The PDK used here is ASAP7 with modified .lib files: the timing, capacitance and power values were changed, while the .lef, .gds and wire RC files are unchanged. All results below are for the modified .lib, and differ from what the original PDK gives.

## src/rtl/mem_arb_pkg.sv

```systemverilog
// Shared types for the data-memory port arbiter: FSM states, requester IDs
// and the cache-line geometry used by the read-after-write check.
package mem_arb_pkg;

  localparam int LINE_OFFSET_BITS = 6;

  typedef enum logic [1:0] {
    IDLE    = 2'd0,
    RD_WAIT = 2'd1,
    WR_WAIT = 2'd2,
    RESP    = 2'd3
  } state_e;

  typedef enum logic [1:0] {
    IC = 2'd0,
    DC = 2'd1,
    ST = 2'd2
  } req_id_e;

  function automatic req_id_e next_req(input req_id_e id);
    case (id)
      IC:      return DC;
      DC:      return ST;
      default: return IC;
    endcase
  endfunction

endpackage

```

## src/rtl/rr_arbiter3.sv

```systemverilog
// Three-way round-robin grant over an eligibility mask; search starts at ptr
// and wraps IC -> DC -> ST. next_ptr is the requester after the winner.
module rr_arbiter3
  import mem_arb_pkg::*;
(
  input  logic    [2:0] eligible,
  input  req_id_e       ptr,
  output logic          grant_valid,
  output req_id_e       grant_id,
  output req_id_e       next_ptr
);

  logic [2:0] idx;

  // Walk from the farthest offset to the nearest so the closest eligible wins.
  always_comb begin
    grant_valid = 1'b0;
    grant_id    = IC;
    idx         = '0;
    for (int i = 2; i >= 0; i--) begin
      idx = {1'b0, ptr} + 3'(i);
      if (idx >= 3'd3) idx = idx - 3'd3;
      if (eligible[idx[1:0]]) begin
        grant_valid = 1'b1;
        grant_id    = req_id_e'(idx[1:0]);
      end
    end
    next_ptr = next_req(grant_id);
  end

endmodule

```

## src/rtl/mem_port_arbiter.sv

```systemverilog
// Single-outstanding arbiter sharing the data memory between icache fill,
// dcache fill and store buffer, with RAW line hazard blocking and a watchdog.
//
// state   | meaning
// IDLE    | arbitrate among eligible requesters, latch grant
// RD_WAIT | line read in flight, waiting for mem_read_done
// WR_WAIT | word write in flight, waiting for mem_write_done
// RESP    | one-cycle done pulse to the grantee
module mem_port_arbiter
  import mem_arb_pkg::*;
#(
  parameter int ADDR_W  = 32,
  parameter int LINE_W  = 512,
  parameter int DATA_W  = 32,
  parameter int TIMEOUT = 1023
) (
  input  logic              clock,
  input  logic              reset,
  input  logic              ic_req,
  input  logic [ADDR_W-1:0] ic_addr,
  output logic              ic_done,
  output logic [LINE_W-1:0] ic_line,
  input  logic              dc_req,
  input  logic [ADDR_W-1:0] dc_addr,
  output logic              dc_done,
  output logic [LINE_W-1:0] dc_line,
  input  logic              st_req,
  input  logic [ADDR_W-1:0] st_addr,
  input  logic [DATA_W-1:0] st_data,
  output logic              st_done,
  output logic [ADDR_W-1:0] mem_read_address,
  output logic              mem_read_req,
  input  logic              mem_read_done,
  input  logic [LINE_W-1:0] mem_data_out,
  output logic [ADDR_W-1:0] mem_write_address,
  output logic [DATA_W-1:0] mem_write_data,
  output logic              mem_write_request,
  input  logic              mem_write_done,
  output logic              timeout_err
);

  localparam int WD_W = $clog2(TIMEOUT + 1);
  localparam logic [WD_W-1:0] WD_LAST = WD_W'(TIMEOUT - 1);

  state_e          state;
  req_id_e         rr_ptr;
  req_id_e         gnt_q;
  logic [WD_W-1:0] wd_cnt;

  logic            raw_hit;
  logic [2:0]      eligible;
  logic            arb_valid;
  req_id_e         arb_id;
  req_id_e         arb_next;
  logic            wait_armed;

  assign raw_hit  = st_req && (dc_addr[ADDR_W-1:LINE_OFFSET_BITS] == st_addr[ADDR_W-1:LINE_OFFSET_BITS]);
  assign eligible = {st_req, dc_req && !raw_hit, ic_req};

  // The first wait cycle always has wd_cnt == 0, so a done left over from a
  // previous access is never taken as completion of the new one.
  assign wait_armed = (wd_cnt != '0);

  rr_arbiter3 u_rr (
    .eligible    (eligible),
    .ptr         (rr_ptr),
    .grant_valid (arb_valid),
    .grant_id    (arb_id),
    .next_ptr    (arb_next)
  );

  always_ff @(posedge clock) begin
    if (reset) begin
      state             <= IDLE;
      rr_ptr            <= IC;
      gnt_q             <= IC;
      wd_cnt            <= '0;
      ic_done           <= 1'b0;
      dc_done           <= 1'b0;
      st_done           <= 1'b0;
      ic_line           <= '0;
      dc_line           <= '0;
      mem_read_address  <= '0;
      mem_read_req      <= 1'b0;
      mem_write_address <= '0;
      mem_write_data    <= '0;
      mem_write_request <= 1'b0;
      timeout_err       <= 1'b0;
    end else begin
      ic_done <= 1'b0;
      dc_done <= 1'b0;
      st_done <= 1'b0;
      case (state)
        IDLE: begin
          if (arb_valid) begin
            gnt_q  <= arb_id;
            rr_ptr <= arb_next;
            wd_cnt <= '0;
            if (arb_id == ST) begin
              mem_write_address <= st_addr;
              mem_write_data    <= st_data;
              mem_write_request <= 1'b1;
              state             <= WR_WAIT;
            end else begin
              mem_read_address <= (arb_id == IC) ? ic_addr : dc_addr;
              mem_read_req     <= 1'b1;
              state            <= RD_WAIT;
            end
          end
        end
        RD_WAIT: begin
          if (mem_read_done && wait_armed) begin
            mem_read_req <= 1'b0;
            if (gnt_q == IC) begin
              ic_line <= mem_data_out;
              ic_done <= 1'b1;
            end else begin
              dc_line <= mem_data_out;
              dc_done <= 1'b1;
            end
            state <= RESP;
          end else if (wd_cnt == WD_LAST) begin
            timeout_err  <= 1'b1;
            mem_read_req <= 1'b0;
            wd_cnt       <= '0;
            state        <= IDLE;
          end else begin
            wd_cnt <= wd_cnt + 1'b1;
          end
        end
        WR_WAIT: begin
          if (mem_write_done && wait_armed) begin
            mem_write_request <= 1'b0;
            st_done           <= 1'b1;
            state             <= RESP;
          end else if (wd_cnt == WD_LAST) begin
            timeout_err       <= 1'b1;
            mem_write_request <= 1'b0;
            wd_cnt            <= '0;
            state             <= IDLE;
          end else begin
            wd_cnt <= wd_cnt + 1'b1;
          end
        end
        RESP: begin
          wd_cnt <= '0;
          state  <= IDLE;
        end
        default: state <= IDLE;
      endcase
    end
  end

endmodule
```

## config.mk

```make
export PLATFORM = asap7
export DESIGN_NAME = mem_port_arbiter
export DESIGN_NICKNAME = d
export VERILOG_FILES = /design/src/rtl/mem_arb_pkg.sv /design/src/rtl/rr_arbiter3.sv /design/src/rtl/mem_port_arbiter.sv
export SDC_FILE = /design/constraint.sdc
export NUM_CORES = 2
export LEC_CHECK = 0
export BC_NLDM_LIB_FILES = /design/modified/asap7sc7p5t_AO_RVT_FF_nldm_211120.lib /design/modified/asap7sc7p5t_INVBUF_RVT_FF_nldm_220122.lib /design/modified/asap7sc7p5t_OA_RVT_FF_nldm_211120.lib /design/modified/asap7sc7p5t_SIMPLE_RVT_FF_nldm_211120.lib /design/modified/asap7sc7p5t_SEQ_RVT_FF_nldm_220123.lib
export BUFFER_PORTS_ARGS = -buffer_cell BUFx2_ASAP7_75t_R
export CORE_AREA = 1 1 60 60.2
export CORNER = BC
export DETAILED_ROUTE_END_ITERATION = 8
export DIE_AREA = 0 0 61 61.2
export PLACE_DENSITY = 0.42
export SLEW_MARGIN = 10
export SYNTH_ARGS = -nofsm -noshare
export SYNTH_HDL_FRONTEND = slang
export SYNTH_SLANG_ARGS = --single-unit
```

## constraint.sdc

```tcl
# times in ps, capacitances in fF
create_clock -name clock -period 430 [get_ports clock]
set_input_delay 129 -clock clock [delete_from_list [all_inputs] [get_ports clock]]
set_output_delay 129 -clock clock [all_outputs]
set_load 1 [all_outputs]
```

## asap7_excerpts/config.mk

```make
# Some lines of asap7/config.mk
# A value set with ?= is a default, which the design's own settings replace.
export DONT_USE_CELLS          = *x1p*_ASAP7* *xp*_ASAP7*
export DONT_USE_CELLS          += SDF* ICG*
export MIN_ROUTING_LAYER       ?= M2
export MIN_CLK_ROUTING_LAYER   ?= M4
export MAX_ROUTING_LAYER       ?= M7
```

## asap7_excerpts/tech.lef

```lef
# Some lines of asap7/lef/asap7_tech_1x_201209.lef
LAYER M2
  TYPE ROUTING ;
  DIRECTION HORIZONTAL ;
  WIDTH 0.018 ;
  PITCH 0.045 0.036 ;
END M2
LAYER M3
  TYPE ROUTING ;
  DIRECTION VERTICAL ;
  PITCH 0.036 ;
  WIDTH 0.018 ;
END M3
LAYER M4
  TYPE ROUTING ;
  DIRECTION HORIZONTAL ;
  PITCH 0.048 ;
  WIDTH 0.024 ;
END M4
LAYER M5
  TYPE ROUTING ;
  DIRECTION VERTICAL ;
  PITCH 0.048 ;
  WIDTH 0.024 ;
END M5
LAYER M6
  TYPE ROUTING ;
  DIRECTION HORIZONTAL ;
  PITCH 0.064 ;
  WIDTH 0.032 ;
END M6
LAYER M7
  TYPE ROUTING ;
  DIRECTION VERTICAL ;
  PITCH 0.064 ;
  WIDTH 0.032 ;
  TYPE ROUTING ;
  DIRECTION VERTICAL ;
END M7
# Some lines of asap7/lef/asap7sc7p5t_28_R_1x_220121a.lef
SITE asap7sc7p5t
  CLASS CORE ;
  SIZE 0.054 BY 0.270 ;
END asap7sc7p5t
```

## asap7_excerpts/setRC.tcl

```tcl
# Some lines of asap7/setRC.tcl
# Resistance in kohm and capacitance in fF, per um of wire. Final timing uses extracted values instead.
set_layer_rc -layer M2 -resistance 4.62311E-02 -capacitance 1.84542E-01
set_layer_rc -layer M3 -resistance 3.63251E-02 -capacitance 1.53955E-01
set_layer_rc -layer M4 -resistance 2.03083E-02 -capacitance 1.89434E-01
set_layer_rc -layer M5 -resistance 1.93005E-02 -capacitance 1.71593E-01
set_layer_rc -layer M6 -resistance 1.18619E-02 -capacitance 1.76146E-01
set_layer_rc -layer M7 -resistance 1.25311E-02 -capacitance 1.47030E-01
set_wire_rc -signal -resistance 3.23151E-02 -capacitance 1.73323E-01
set_wire_rc -clock -resistance 5.13971E-02 -capacitance 1.44549E-01
```

## asap7_excerpts/modified/cells.lib

```liberty
/* modified .lib: these are not the original PDK's values */
/* Excerpt of the modified library that the flow read. It holds, for a selection of cell families,
   the type with the most total area after synthesis. Some cells of the worst setup path after
   layout are included. Some of that path's arcs have their delay table, with only the index points
   near the path's slews and loads. The other tables are samples, cut to their first index points.
   All files have the units and conditions of the first. Other cells, attributes and tables are
   omitted. */
/* /design/modified/asap7sc7p5t_AO_RVT_FF_nldm_211120.lib (modified) */
library (asap7sc7p5t_AO_RVT_FF_nldm_211120) {
  delay_model : table_lookup;
  capacitive_load_unit (1,ff);
  leakage_power_unit : "1pW";
  time_unit : "1ps";
  voltage_unit : "1V";
  nom_voltage : 0.77;
  lu_table_template (delay_template_7x7_x1) {
    variable_1 : input_net_transition;
    variable_2 : total_output_net_capacitance;
  }
  cell (AOI21x1_ASAP7_75t_R) {
    area : 0.11664;
    leakage_power () {
      value : 96.9511;
    }
    pin (Y) {
      direction : output;
      function : "(!A1 * !B) + (!A2 * !B)";
      timing () {
        related_pin : "A1";
        timing_sense : negative_unate;
        timing_type : combinational;
        cell_rise (delay_template_7x7_x1) {
          index_1 ("5, 10");
          index_2 ("0.36, 0.72");
          values ( \
            "5.43101, 6.37398", \
            "6.2866, 7.33489" \
          );
        }
      }
    }
    pin (A1) {
      direction : input;
      capacitance : 1.57453;
    }
    pin (A2) {
      direction : input;
      capacitance : 1.38401;
    }
    pin (B) {
      direction : input;
      capacitance : 1.57686;
    }
  }
}
/* /design/modified/asap7sc7p5t_INVBUF_RVT_FF_nldm_220122.lib (modified) */
library (asap7sc7p5t_INVBUF_RVT_FF_nldm_211120) {
  lu_table_template (delay_template_7x7_x1) {
    variable_1 : input_net_transition;
    variable_2 : total_output_net_capacitance;
  }
  cell (BUFx2_ASAP7_75t_R) {
    area : 0.0729;
    leakage_power () {
      value : 119.161;
    }
    pin (Y) {
      direction : output;
      function : "A";
    }
    pin (A) {
      direction : input;
      capacitance : 0.594353;
    }
  }
  cell (BUFx6f_ASAP7_75t_R) {
    area : 0.1458;
    pin (Y) {
      direction : output;
      function : "A";
      timing () {
        related_pin : "A";
        timing_sense : positive_unate;
        timing_type : combinational;
        cell_fall (delay_template_7x7_x1) {
          index_1 ("10, 20, 40");
          index_2 ("11.52, 23.04, 46.08, 92.16");
          values ( \
            "21.1166, 26.8905, 37.8908, 59.5832", \
            "24.7461, 30.5168, 41.5462, 63.241", \
            "30.2569, 36.1522, 47.2202, 68.9116" \
          );
        }
      }
    }
    pin (A) {
      direction : input;
      capacitance : 1.37315;
    }
  }
  cell (INVx1_ASAP7_75t_R) {
    area : 0.04374;
    leakage_power () {
      value : 54.7952;
    }
    pin (Y) {
      direction : output;
      function : "!A";
      timing () {
        related_pin : "A";
        timing_sense : negative_unate;
        timing_type : combinational;
        cell_rise (delay_template_7x7_x1) {
          index_1 ("5, 10");
          index_2 ("0.72, 1.44, 2.88");
          values ( \
            "6.53804, 9.02404, 13.892", \
            "8.3986, 11.141, 15.987" \
          );
        }
      }
    }
    pin (A) {
      direction : input;
      capacitance : 0.765762;
    }
  }
}
/* /design/modified/asap7sc7p5t_OA_RVT_FF_nldm_211120.lib (modified) */
library (asap7sc7p5t_OA_RVT_FF_nldm_211120) {
  lu_table_template (delay_template_7x7_x1) {
    variable_1 : input_net_transition;
    variable_2 : total_output_net_capacitance;
  }
  power_lut_template (power_template_7x7_x1) {
    variable_1 : input_transition_time;
    variable_2 : total_output_net_capacitance;
  }
  cell (OA211x2_ASAP7_75t_R) {
    area : 0.11664;
    leakage_power () {
      value : 156.015;
    }
    pin (Y) {
      direction : output;
      function : "(A1 * B * C) + (A2 * B * C)";
      timing () {
        related_pin : "A2";
        timing_sense : positive_unate;
        timing_type : combinational;
        cell_fall (delay_template_7x7_x1) {
          index_1 ("160, 320");
          index_2 ("1.44, 2.88");
          values ( \
            "49.6735, 52.6852", \
            "66.5595, 69.8924" \
          );
        }
      }
      internal_power () {
        related_pin : "C";
        when : "(!A1 * A2 * B)";
        rise_power (power_template_7x7_x1) {
          index_1 ("5, 10");
          index_2 ("1.44, 2.88, 5.76");
          values ( \
            "0.498254, 0.51128, 0.531328", \
            "0.493634, 0.506218, 0.526439" \
          );
        }
      }
    }
    pin (A1) {
      direction : input;
      capacitance : 0.595283;
    }
    pin (A2) {
      direction : input;
      capacitance : 0.627461;
    }
    pin (B) {
      direction : input;
      capacitance : 0.480719;
    }
    pin (C) {
      direction : input;
      capacitance : 0.491987;
    }
  }
}
/* /design/modified/asap7sc7p5t_SIMPLE_RVT_FF_nldm_211120.lib (modified) */
library (asap7sc7p5t_SIMPLE_RVT_FF_nldm_250407) {
  lu_table_template (delay_template_7x7) {
    variable_1 : input_net_transition;
    variable_2 : total_output_net_capacitance;
  }
  power_lut_template (power_template_7x7) {
    variable_1 : input_transition_time;
    variable_2 : total_output_net_capacitance;
  }
  cell (AND3x1_ASAP7_75t_R) {
    area : 0.08748;
    cell_leakage_power : 76.0891;
    leakage_power () {
      value : 76.0891;
    }
    pin (Y) {
      direction : output;
      function : "(A * B * C)";
    }
    pin (A) {
      direction : input;
      capacitance : 0.993049;
    }
    pin (B) {
      direction : input;
      capacitance : 0.930919;
    }
    pin (C) {
      direction : input;
      capacitance : 0.981034;
    }
  }
  cell (AND4x1_ASAP7_75t_R) {
    area : 0.10206;
    pin (Y) {
      direction : output;
      function : "(A * B * C * D)";
      timing () {
        related_pin : "B";
        timing_sense : positive_unate;
        timing_type : combinational;
        cell_fall (delay_template_7x7) {
          index_1 ("20, 40, 80");
          index_2 ("1.44, 2.88, 5.76");
          values ( \
            "20.4896, 24.6801, 32.6565", \
            "24.9056, 29.1777, 37.2344", \
            "30.8289, 35.2198, 43.2897" \
          );
        }
      }
    }
    pin (A) {
      direction : input;
      capacitance : 0.999537;
    }
    pin (B) {
      direction : input;
      capacitance : 0.933066;
    }
    pin (C) {
      direction : input;
      capacitance : 0.930409;
    }
    pin (D) {
      direction : input;
      capacitance : 0.957685;
    }
  }
  cell (NAND2x1_ASAP7_75t_R) {
    area : 0.08748;
    cell_leakage_power : 67.181;
    leakage_power () {
      value : 67.181;
    }
    pin (Y) {
      direction : output;
      function : "(!A) + (!B)";
      timing () {
        related_pin : "B";
        timing_sense : negative_unate;
        timing_type : combinational;
        cell_fall (delay_template_7x7) {
          index_1 ("20, 40");
          index_2 ("2.88, 5.76");
          values ( \
            "11.8885, 17.1788", \
            "14.9558, 21.817" \
          );
        }
      }
      internal_power () {
        related_pin : "B";
        rise_power (power_template_7x7) {
          index_1 ("5, 10");
          index_2 ("0.72, 1.44, 2.88");
          values ( \
            "0.300431, 0.328468, 0.354121", \
            "0.274011, 0.298336, 0.326629" \
          );
        }
      }
    }
    pin (A) {
      direction : input;
      capacitance : 1.38109;
    }
    pin (B) {
      direction : input;
      capacitance : 1.3831;
    }
  }
  cell (NOR2x1_ASAP7_75t_R) {
    area : 0.08748;
    cell_leakage_power : 36.2396;
    leakage_power () {
      value : 36.2396;
    }
    pin (Y) {
      direction : output;
      function : "(!A * !B)";
      timing () {
        related_pin : "A";
        timing_sense : negative_unate;
        timing_type : combinational;
        cell_rise (delay_template_7x7) {
          index_1 ("5, 10");
          index_2 ("0.72, 1.44");
          values ( \
            "6.52121, 8.33682", \
            "7.69256, 9.56612" \
          );
        }
      }
    }
    pin (A) {
      direction : input;
      capacitance : 1.547;
    }
    pin (B) {
      direction : input;
      capacitance : 1.56795;
    }
  }
  cell (OR2x2_ASAP7_75t_R) {
    area : 0.08748;
    cell_leakage_power : 105.731;
    leakage_power () {
      value : 105.731;
    }
    pin (Y) {
      direction : output;
      function : "(A) + (B)";
    }
    pin (A) {
      direction : input;
      capacitance : 0.671719;
    }
    pin (B) {
      direction : input;
      capacitance : 0.669289;
    }
  }
  cell (OR4x2_ASAP7_75t_R) {
    area : 0.11664;
    pin (Y) {
      direction : output;
      function : "(A) + (B) + (C) + (D)";
      timing () {
        related_pin : "C";
        timing_sense : positive_unate;
        timing_type : combinational;
        cell_fall (delay_template_7x7) {
          index_1 ("10, 20, 40");
          index_2 ("1.44, 2.88, 5.76");
          values ( \
            "46.1413, 50.8588, 58.4116", \
            "48.6317, 53.3472, 60.9", \
            "53.4947, 58.2196, 65.7847" \
          );
        }
      }
    }
    pin (A) {
      direction : input;
      capacitance : 0.768635;
    }
    pin (B) {
      direction : input;
      capacitance : 0.718345;
    }
    pin (C) {
      direction : input;
      capacitance : 0.715669;
    }
    pin (D) {
      direction : input;
      capacitance : 0.736767;
    }
  }
  cell (XOR2x2_ASAP7_75t_R) {
    area : 0.16038;
    cell_leakage_power : 181.378;
    leakage_power () {
      value : 181.378;
    }
    pin (Y) {
      direction : output;
      function : "(A * !B) + (!A * B)";
      timing () {
        related_pin : "A";
        timing_sense : non_unate;
        timing_type : combinational;
        cell_rise (delay_template_7x7) {
          index_1 ("5, 10");
          index_2 ("1.44, 2.88");
          values ( \
            "20.8891, 23.227", \
            "22.216, 24.5576" \
          );
        }
      }
    }
    pin (A) {
      direction : input;
      capacitance : 1.31449;
    }
    pin (B) {
      direction : input;
      capacitance : 1.4279;
    }
  }
}
/* /design/modified/asap7sc7p5t_SEQ_RVT_FF_nldm_220123.lib (modified) */
library (asap7sc7p5t_SEQ_RVT_FF_nldm_220123) {
  lu_table_template (delay_template_7x7) {
    variable_1 : input_net_transition;
    variable_2 : total_output_net_capacitance;
  }
  power_lut_template (passive_power_template_7x1) {
    variable_1 : input_transition_time;
  }
  cell (DFFHQNx1_ASAP7_75t_R) {
    area : 0.2916;
    leakage_power () {
      value : 158.233;
    }
    pin (QN) {
      direction : output;
      function : "IQN";
      timing () {
        related_pin : "CLK";
        timing_sense : non_unate;
        timing_type : rising_edge;
        cell_fall (delay_template_7x7) {
          index_1 ("5, 10, 20");
          index_2 ("5.76, 11.52");
          values ( \
            "46.3915, 59.9869", \
            "47.7977, 61.3795", \
            "50.2935, 63.9032" \
          );
        }
      }
    }
    pin (CLK) {
      direction : input;
      capacitance : 0.605532;
      internal_power () {
        when : "(!D * !QN)";
        fall_power (passive_power_template_7x1) {
          index_1 ("5, 10, 20");
          values ( \
            "1.41608, 1.40465, 1.39448" \
          );
        }
      }
    }
    pin (D) {
      direction : input;
      capacitance : 0.720766;
    }
    ff (IQN,IQNN) {
      clocked_on : "CLK";
      next_state : "!D";
    }
  }
}
```

The following results are with the modified .lib, not the original.
# After elaboration in Yosys (flattened, before gate mapping)
# Index checks and enable logic that the tools add are counted.
# totals
output_inout_bits	1126
register_bits	1142
input_bits	647
elab_cells	113
# classes
n_addsub	6
magnitude_cmp	6
eq_ne	14
bitwise_logic	5
mux	44
n_reduce_logical	23
# op_table
operator	n
10-bit two-way mux	4
10-bit one-hot mux with 4 select lines	1
32-bit two-way mux	1
26-bit equality test	1
2-bit two-way mux	11
1-bit two-way mux	19
3-bit AND reduction	6
10-bit by 1-bit adder with 10-bit output, second input constant	1
10-bit equality test, second input constant	1
2-bit != test, second input constant	5
10-bit nonzero test	1
2-bit by 3-bit less-than comparator with 1-bit output, second input constant	3
2-bit one-hot mux with 4 select lines	1
4-bit AND reduction	2
1-bit binary-select mux with 2-bit select	3
2-bit equality test, second input constant	3
3-bit by 2-bit >= comparator with 1-bit output, second input constant	2
2-bit zero test	3
3-bit != test, second input constant	2
1-bit one-hot mux with 2 select lines	3
2-bit nonzero test	3
2-bit subtractor, second input constant	3
1-bit NOT	5
2-bit by 1-bit equality test with 1-bit output, second input constant	2
9 further kinds	12

# Depth between registers and ports, before layout
# depth
ltp_word	13
mapped_depth	10
depth_no_buf	8

# Hierarchy
# From an unflattened synthesis, not the netlist that was laid out.
# unflattened
hier_cells	5152
hier_area_um2	669.295
# by_module_without_submodules
mod	n_inst	seq_area_each_um2	area_per_inst_um2	cells_per_inst
mem_port_arbiter	1	333.007	668.172	5141
rr_arbiter3	1	0.000	1.123	11

# Worst setup path before layout
# No wires, ideal clock.
# synth_path
path_type	input to register
from	input st_req
to	register wd_cnt[9]
t_arrival_ps	377.2
required_ps	415.9
slack_ps	38.8
setup_time_ps	14.1
n_path_buf	1
stages	9
cell_sequence	BUFx3 -> OR3x2 -> OR2x2 -> INVx2 -> OR3x2 -> OR3x1 -> OR2x2 -> XOR2x2 -> AND2x2
# synth_via
elab_chain_cells	10
word_cells_on_any_way	14
classes_between	eq/ne: 1; mux: 9; reduce/logical: 4
# synth_lines
element	line_no	source
from (decl)	mem_port_arbiter.sv:27	input logic st_req,
1-bit logical AND	mem_port_arbiter.sv:57	assign raw_hit = st_req && (dc_addr[ADDR_W-1:LINE_OFFSET_BITS] == st_addr[ADDR_W-1:LINE_OFFSET_BITS]);
1-bit zero test	mem_port_arbiter.sv:58	assign eligible = {st_req, dc_req && !raw_hit, ic_req};
1-bit logical AND	mem_port_arbiter.sv:58	
1-bit binary-select mux with 2-bit select	rr_arbiter3.sv:23	if (eligible[idx[1:0]]) begin
1-bit two-way mux (not written as such)	rr_arbiter3.sv:23	
1-bit two-way mux (2 in series)	rr_arbiter3.sv:23	
1-bit two-way mux (*)	rr_arbiter3.sv:23	
2-bit != test (no source line) (*)	n/a	
3-bit AND reduction (no source line) (*)	n/a	
to (signal assigned)	mem_port_arbiter.sv:128	wd_cnt <= wd_cnt + 1'b1;
to (signal assigned)	mem_port_arbiter.sv:142	wd_cnt <= wd_cnt + 1'b1;
to (decl)	mem_port_arbiter.sv:48	logic [WD_W-1:0] wd_cnt;
# Every way passes the cells marked *; elsewhere a longest branch is shown, timed or not. The select of a mux whose other input is x is not followed.
# A chain may end at the register's enable or synchronous reset.

# Worst setup path after layout
# layout_path
from	register wd_cnt[4]
to	register ic_line[311]
# layout_via
elab_chain_cells	3
# layout_lines
element	line_no	source
10-bit nonzero test	mem_port_arbiter.sv:62	assign wait_armed = (wd_cnt != '0);
1-bit logical AND	mem_port_arbiter.sv:112	if (mem_read_done && wait_armed) begin
3-bit AND reduction (no source line)	n/a	
to (signal assigned)	mem_port_arbiter.sv:115	ic_line <= mem_data_out;
to (decl)	mem_port_arbiter.sv:22	output logic [LINE_W-1:0] ic_line,
# Every way passes these cells.

# Cells and area after synthesis, for the excerpt's cell types
# synth_cell_usage
lib_cell	n	area_um2
DFFHQNx1	1141	332.716
OA211x2	1125	131.220
NAND2x1	1099	96.141
INVx1	1151	50.345
BUFx2	356	25.952
AOI21x1	34	3.966
OR2x2	36	3.149
XOR2x2	18	2.887
AND3x1	14	1.225
BUFx6f	8	1.166
AND4x1	5	0.510
NOR2x1	4	0.350
types not in the excerpt (23)	85	9.069
all cells	5076	658.695

# Worst setup path after layout, arc by arc
# Extracted parasitics: loads include the wires, and delays are computed at the effective capacitance, not at the whole load.
# layout_path_start
path_type	register to register
launch_clk_at_ps	111.2
# layout_arcs
lib_cell	arc	edges	input_wire_delay_ps	input_transition_ps	fanout	load_cap_fF	arc_delay_ps	t_out_ps
DFFHQNx1	CLK -> QN	rise -> fall	0.0	17.4	6	6.52	51.1	162.4
AND4x1	B -> Y	fall -> fall	0.6	39.9	1	2.04	26.5	189.5
NAND3x1	B -> Y	fall -> rise	0.3	15.8	4	5.44	21.8	211.6
NAND2x1	B -> Y	rise -> fall	0.8	37.1	3	3.11	14.9	227.3
OR4x2	C -> Y	fall -> fall	0.5	20.5	2	3.96	55.8	283.6
BUFx6f	A -> Y	fall -> fall	1.1	29.2	9	19.54	24.4	309.1
BUFx6f	A -> Y	fall -> fall	7.6	36.7	67	80.26	33.6	350.3
OA211x2	A2 -> Y	fall -> fall	89.5	283.3	1	1.05	61.8	501.5
# layout_path_end
t_arrival_ps	501.7
required_ps	535.5
slack_ps	33.8

The following results are with the modified .lib, not the original.
==> metrics.cfg <==
[worst_setup_path]
r2r_cells = 7
worst-path-max-fanout = 67
arrival_ps = 502
endpoint_kind = flip-flop
critical_path_required_ps = 535
crit_type = reg -> reg
start_kind = flip-flop

[synthesis]
syn_avg_cell_area_um2 = 0.130
syn_inst = 5076
synth_cell_types = 35
ys_async_sr_fraction = 0
yosys_register_bits = 1141
yosys_warnings = 1
synth_ff_type = DFFHQNx1
syn-num-nets = 5723
yosysSeqAreaShare = 0.505
syn_area_um2 = 659

[finish]
fin_cells = 7430
nets = 7371
final_common_cell = BUFx2
utilization = 0.241
drive_above_1_share = 0.485
area.growth.synth_to_final_pct = 27.1
final_cell_mix = 1772 x BUFx2, 1150 x INVx1, 1141 x DFFHQNx1, 1125 x OA211x2, 1099 x NAND2x1
antennaDiodeCount = 0

[pwr]
peakVddDrop_v = 0.00749
p_leak_nw = 688
cellPowerDensity_nw_per_um2 = 19400
total_power_mw = 16.2

[route]
ant_nets = 0
drtPass1Iterations = 4
m2_length_mm = 10.9
wl_mm = 31.0
drt-wirelength-per-cell_um = 4.17
dr_wl_m4_mm = 4.97
vias_per_cell = 7.22
route.m3.wl_mm = 12.5
drc = 0
first_iter_violations = 915
vias = 53700

[cts]
ctsHoldBuffers = 0
cts_buffer_depth = 4
cts.sink_count = 1141
cts_max_level = 3
cts_root_buffer = BUFx16f
cts_tree = done
clk_latency_ps = 114
cts_buffers = 74
postCtsSetupBuffers = 0
postCtsResizedCells = 0
cts.clk_slew.worst_paths_ps = 21

[floorplanning]
dieArea_um2 = 3730
num_rows = 218
die_w_um = 61
core_area_um2 = 3470
io_pins = 1773
die_y_um = 61.2
start_util = 0.190

[sta]
min_period_ps = 396
hold_viol_final = 0
finalSetupViolCount = 0
maxSlewViolCount = 0
slew_headroom = 0.0880
tightest_slew_ps = 292
timing.final.ws_setup_ps = 33.8
max_freq_ghz = 2.52
rsz0062_at_grt = false
post-route-period-util = 0.921
fin_skew_ps = 11.4
tns_ps = 0

[placed_design]
gp_congestion = 0.607
dp.cells = 7304
post-place-ws_ps = -22.8
hpwl_mm = 25.8
port_buffers = 1772

[global_routing]
grt_max_degree = 84
grt_pass1_wl_mm = 40.3
grt_pass1_vias = 48000
grt_overflow = 0
grtUsageTotal = 0.0947

[flow_run]
drv_cap = 0

[status]
status = complete, no violations

[hold_path]
hp-class = in -> reg
min_path_cells = 2

-- final timing paths --
path / startpoint / end / slack (ps)
setup / recovery: wd_cnt[4] / ic_line[311] / 34
hold / removal: st_addr[2] / mem_write_address[2] / 29
setup reg to reg: wd_cnt[4] / ic_line[311] / 34
hold reg to reg: mem_write_request / mem_write_request / 45
-- report_power, final --
| part | leakage (nW) | switching (mW) | internal (mW) |
|---|---|---|---|
| clock | 50.6 | 1.79 | 3.37 |
| combinational | 440 | 0.875 | 1.31 |
| sequential | 197 | 0.231 | 8.63 |
-- routing by layer --
layer  vias up  track usage
M1       19400            -
M7           -            0
M4        1144       0.0774
M3        3679        0.164
M2       29400        0.186
M6          10     0.000520
M5          30       0.0450
-- cells in the mapped netlist, types with 4 or more instances --
library cell,n,area [um^2]
OAI21x1,5,0.583
AND3x1,14,1.22
INVx1,1151,50.3
OR3x1,6,0.525
AO22x1,6,0.787
AND2x2,6,0.525
OR4x1,10,1.02
XOR2x2,18,2.89
DFFHQNx1,1141,333
BUFx3,15,1.31
NAND2x1,1099,96.1
OA211x2,1125,131
AND4x1,5,0.510
AOI21x1,34,3.97
AO21x1,8,0.700
NOR2x1,4,0.350
BUFx2,356,26.0
OA21x2,10,1.02
OR2x2,36,3.15
BUFx6f,8,1.17
-- cell type report --
type | count | area (um^2)
fill | 15600 | 2630
sequential | 1141 | 333
multi-input combinational | 2400 | 247
timing repair buffer | 1954 | 150
inverter | 1153 | 50.5
clock buffer | 92 | 33.3
tap | 656 | 19.1
clock inverter | 34 | 4.52
-- cell families (layout without fill, tap and decap cells) --
family | count (synthesis) | in the layout | synth area share
DFF | 1141 | 1141 | 0.505
buffers and inverters | 1535 | 3233 | 0.120
and+or+nand+nor | 1186 | 1186 | 0.158
AOI/OAI and AO/OA | 1195 | 1195 | 0.212
xor gates and xnor gates | 19 | 19 | 0.00463
-- state kept, by name, indices dropped and copies added, names as in the netlist --
register	count
dc_done	1
dc_line	512
gnt_q	2
ic_done	1
ic_line	512
mem_read_address	32
mem_read_req	1
mem_write_address	32
mem_write_data	32
mem_write_request	1
rr_ptr	1
st_done	1
state	2
timeout_err	1
wd_cnt	10
-- worst max-delay path, cell delays in order (launching register included) --
cell	delay (ps)
DFFHQNx1	51
AND4x1	27
NAND3x1	22
NAND2x1	15
OR4x2	56
BUFx6f	24
BUFx6f	34
OA211x2	62
-- through the flow --
stage | hold slack, ps | cell area [um^2]
after floorplan | 42.3 | 659
after global placement | 44.8 | 799
after detailed placement | 44.4 | 799
after CTS | 1.99 | 837
after global routing | 18.9 | 837
final | 29.5 | 837
Note: power is estimated with default switching activity, not from simulation.
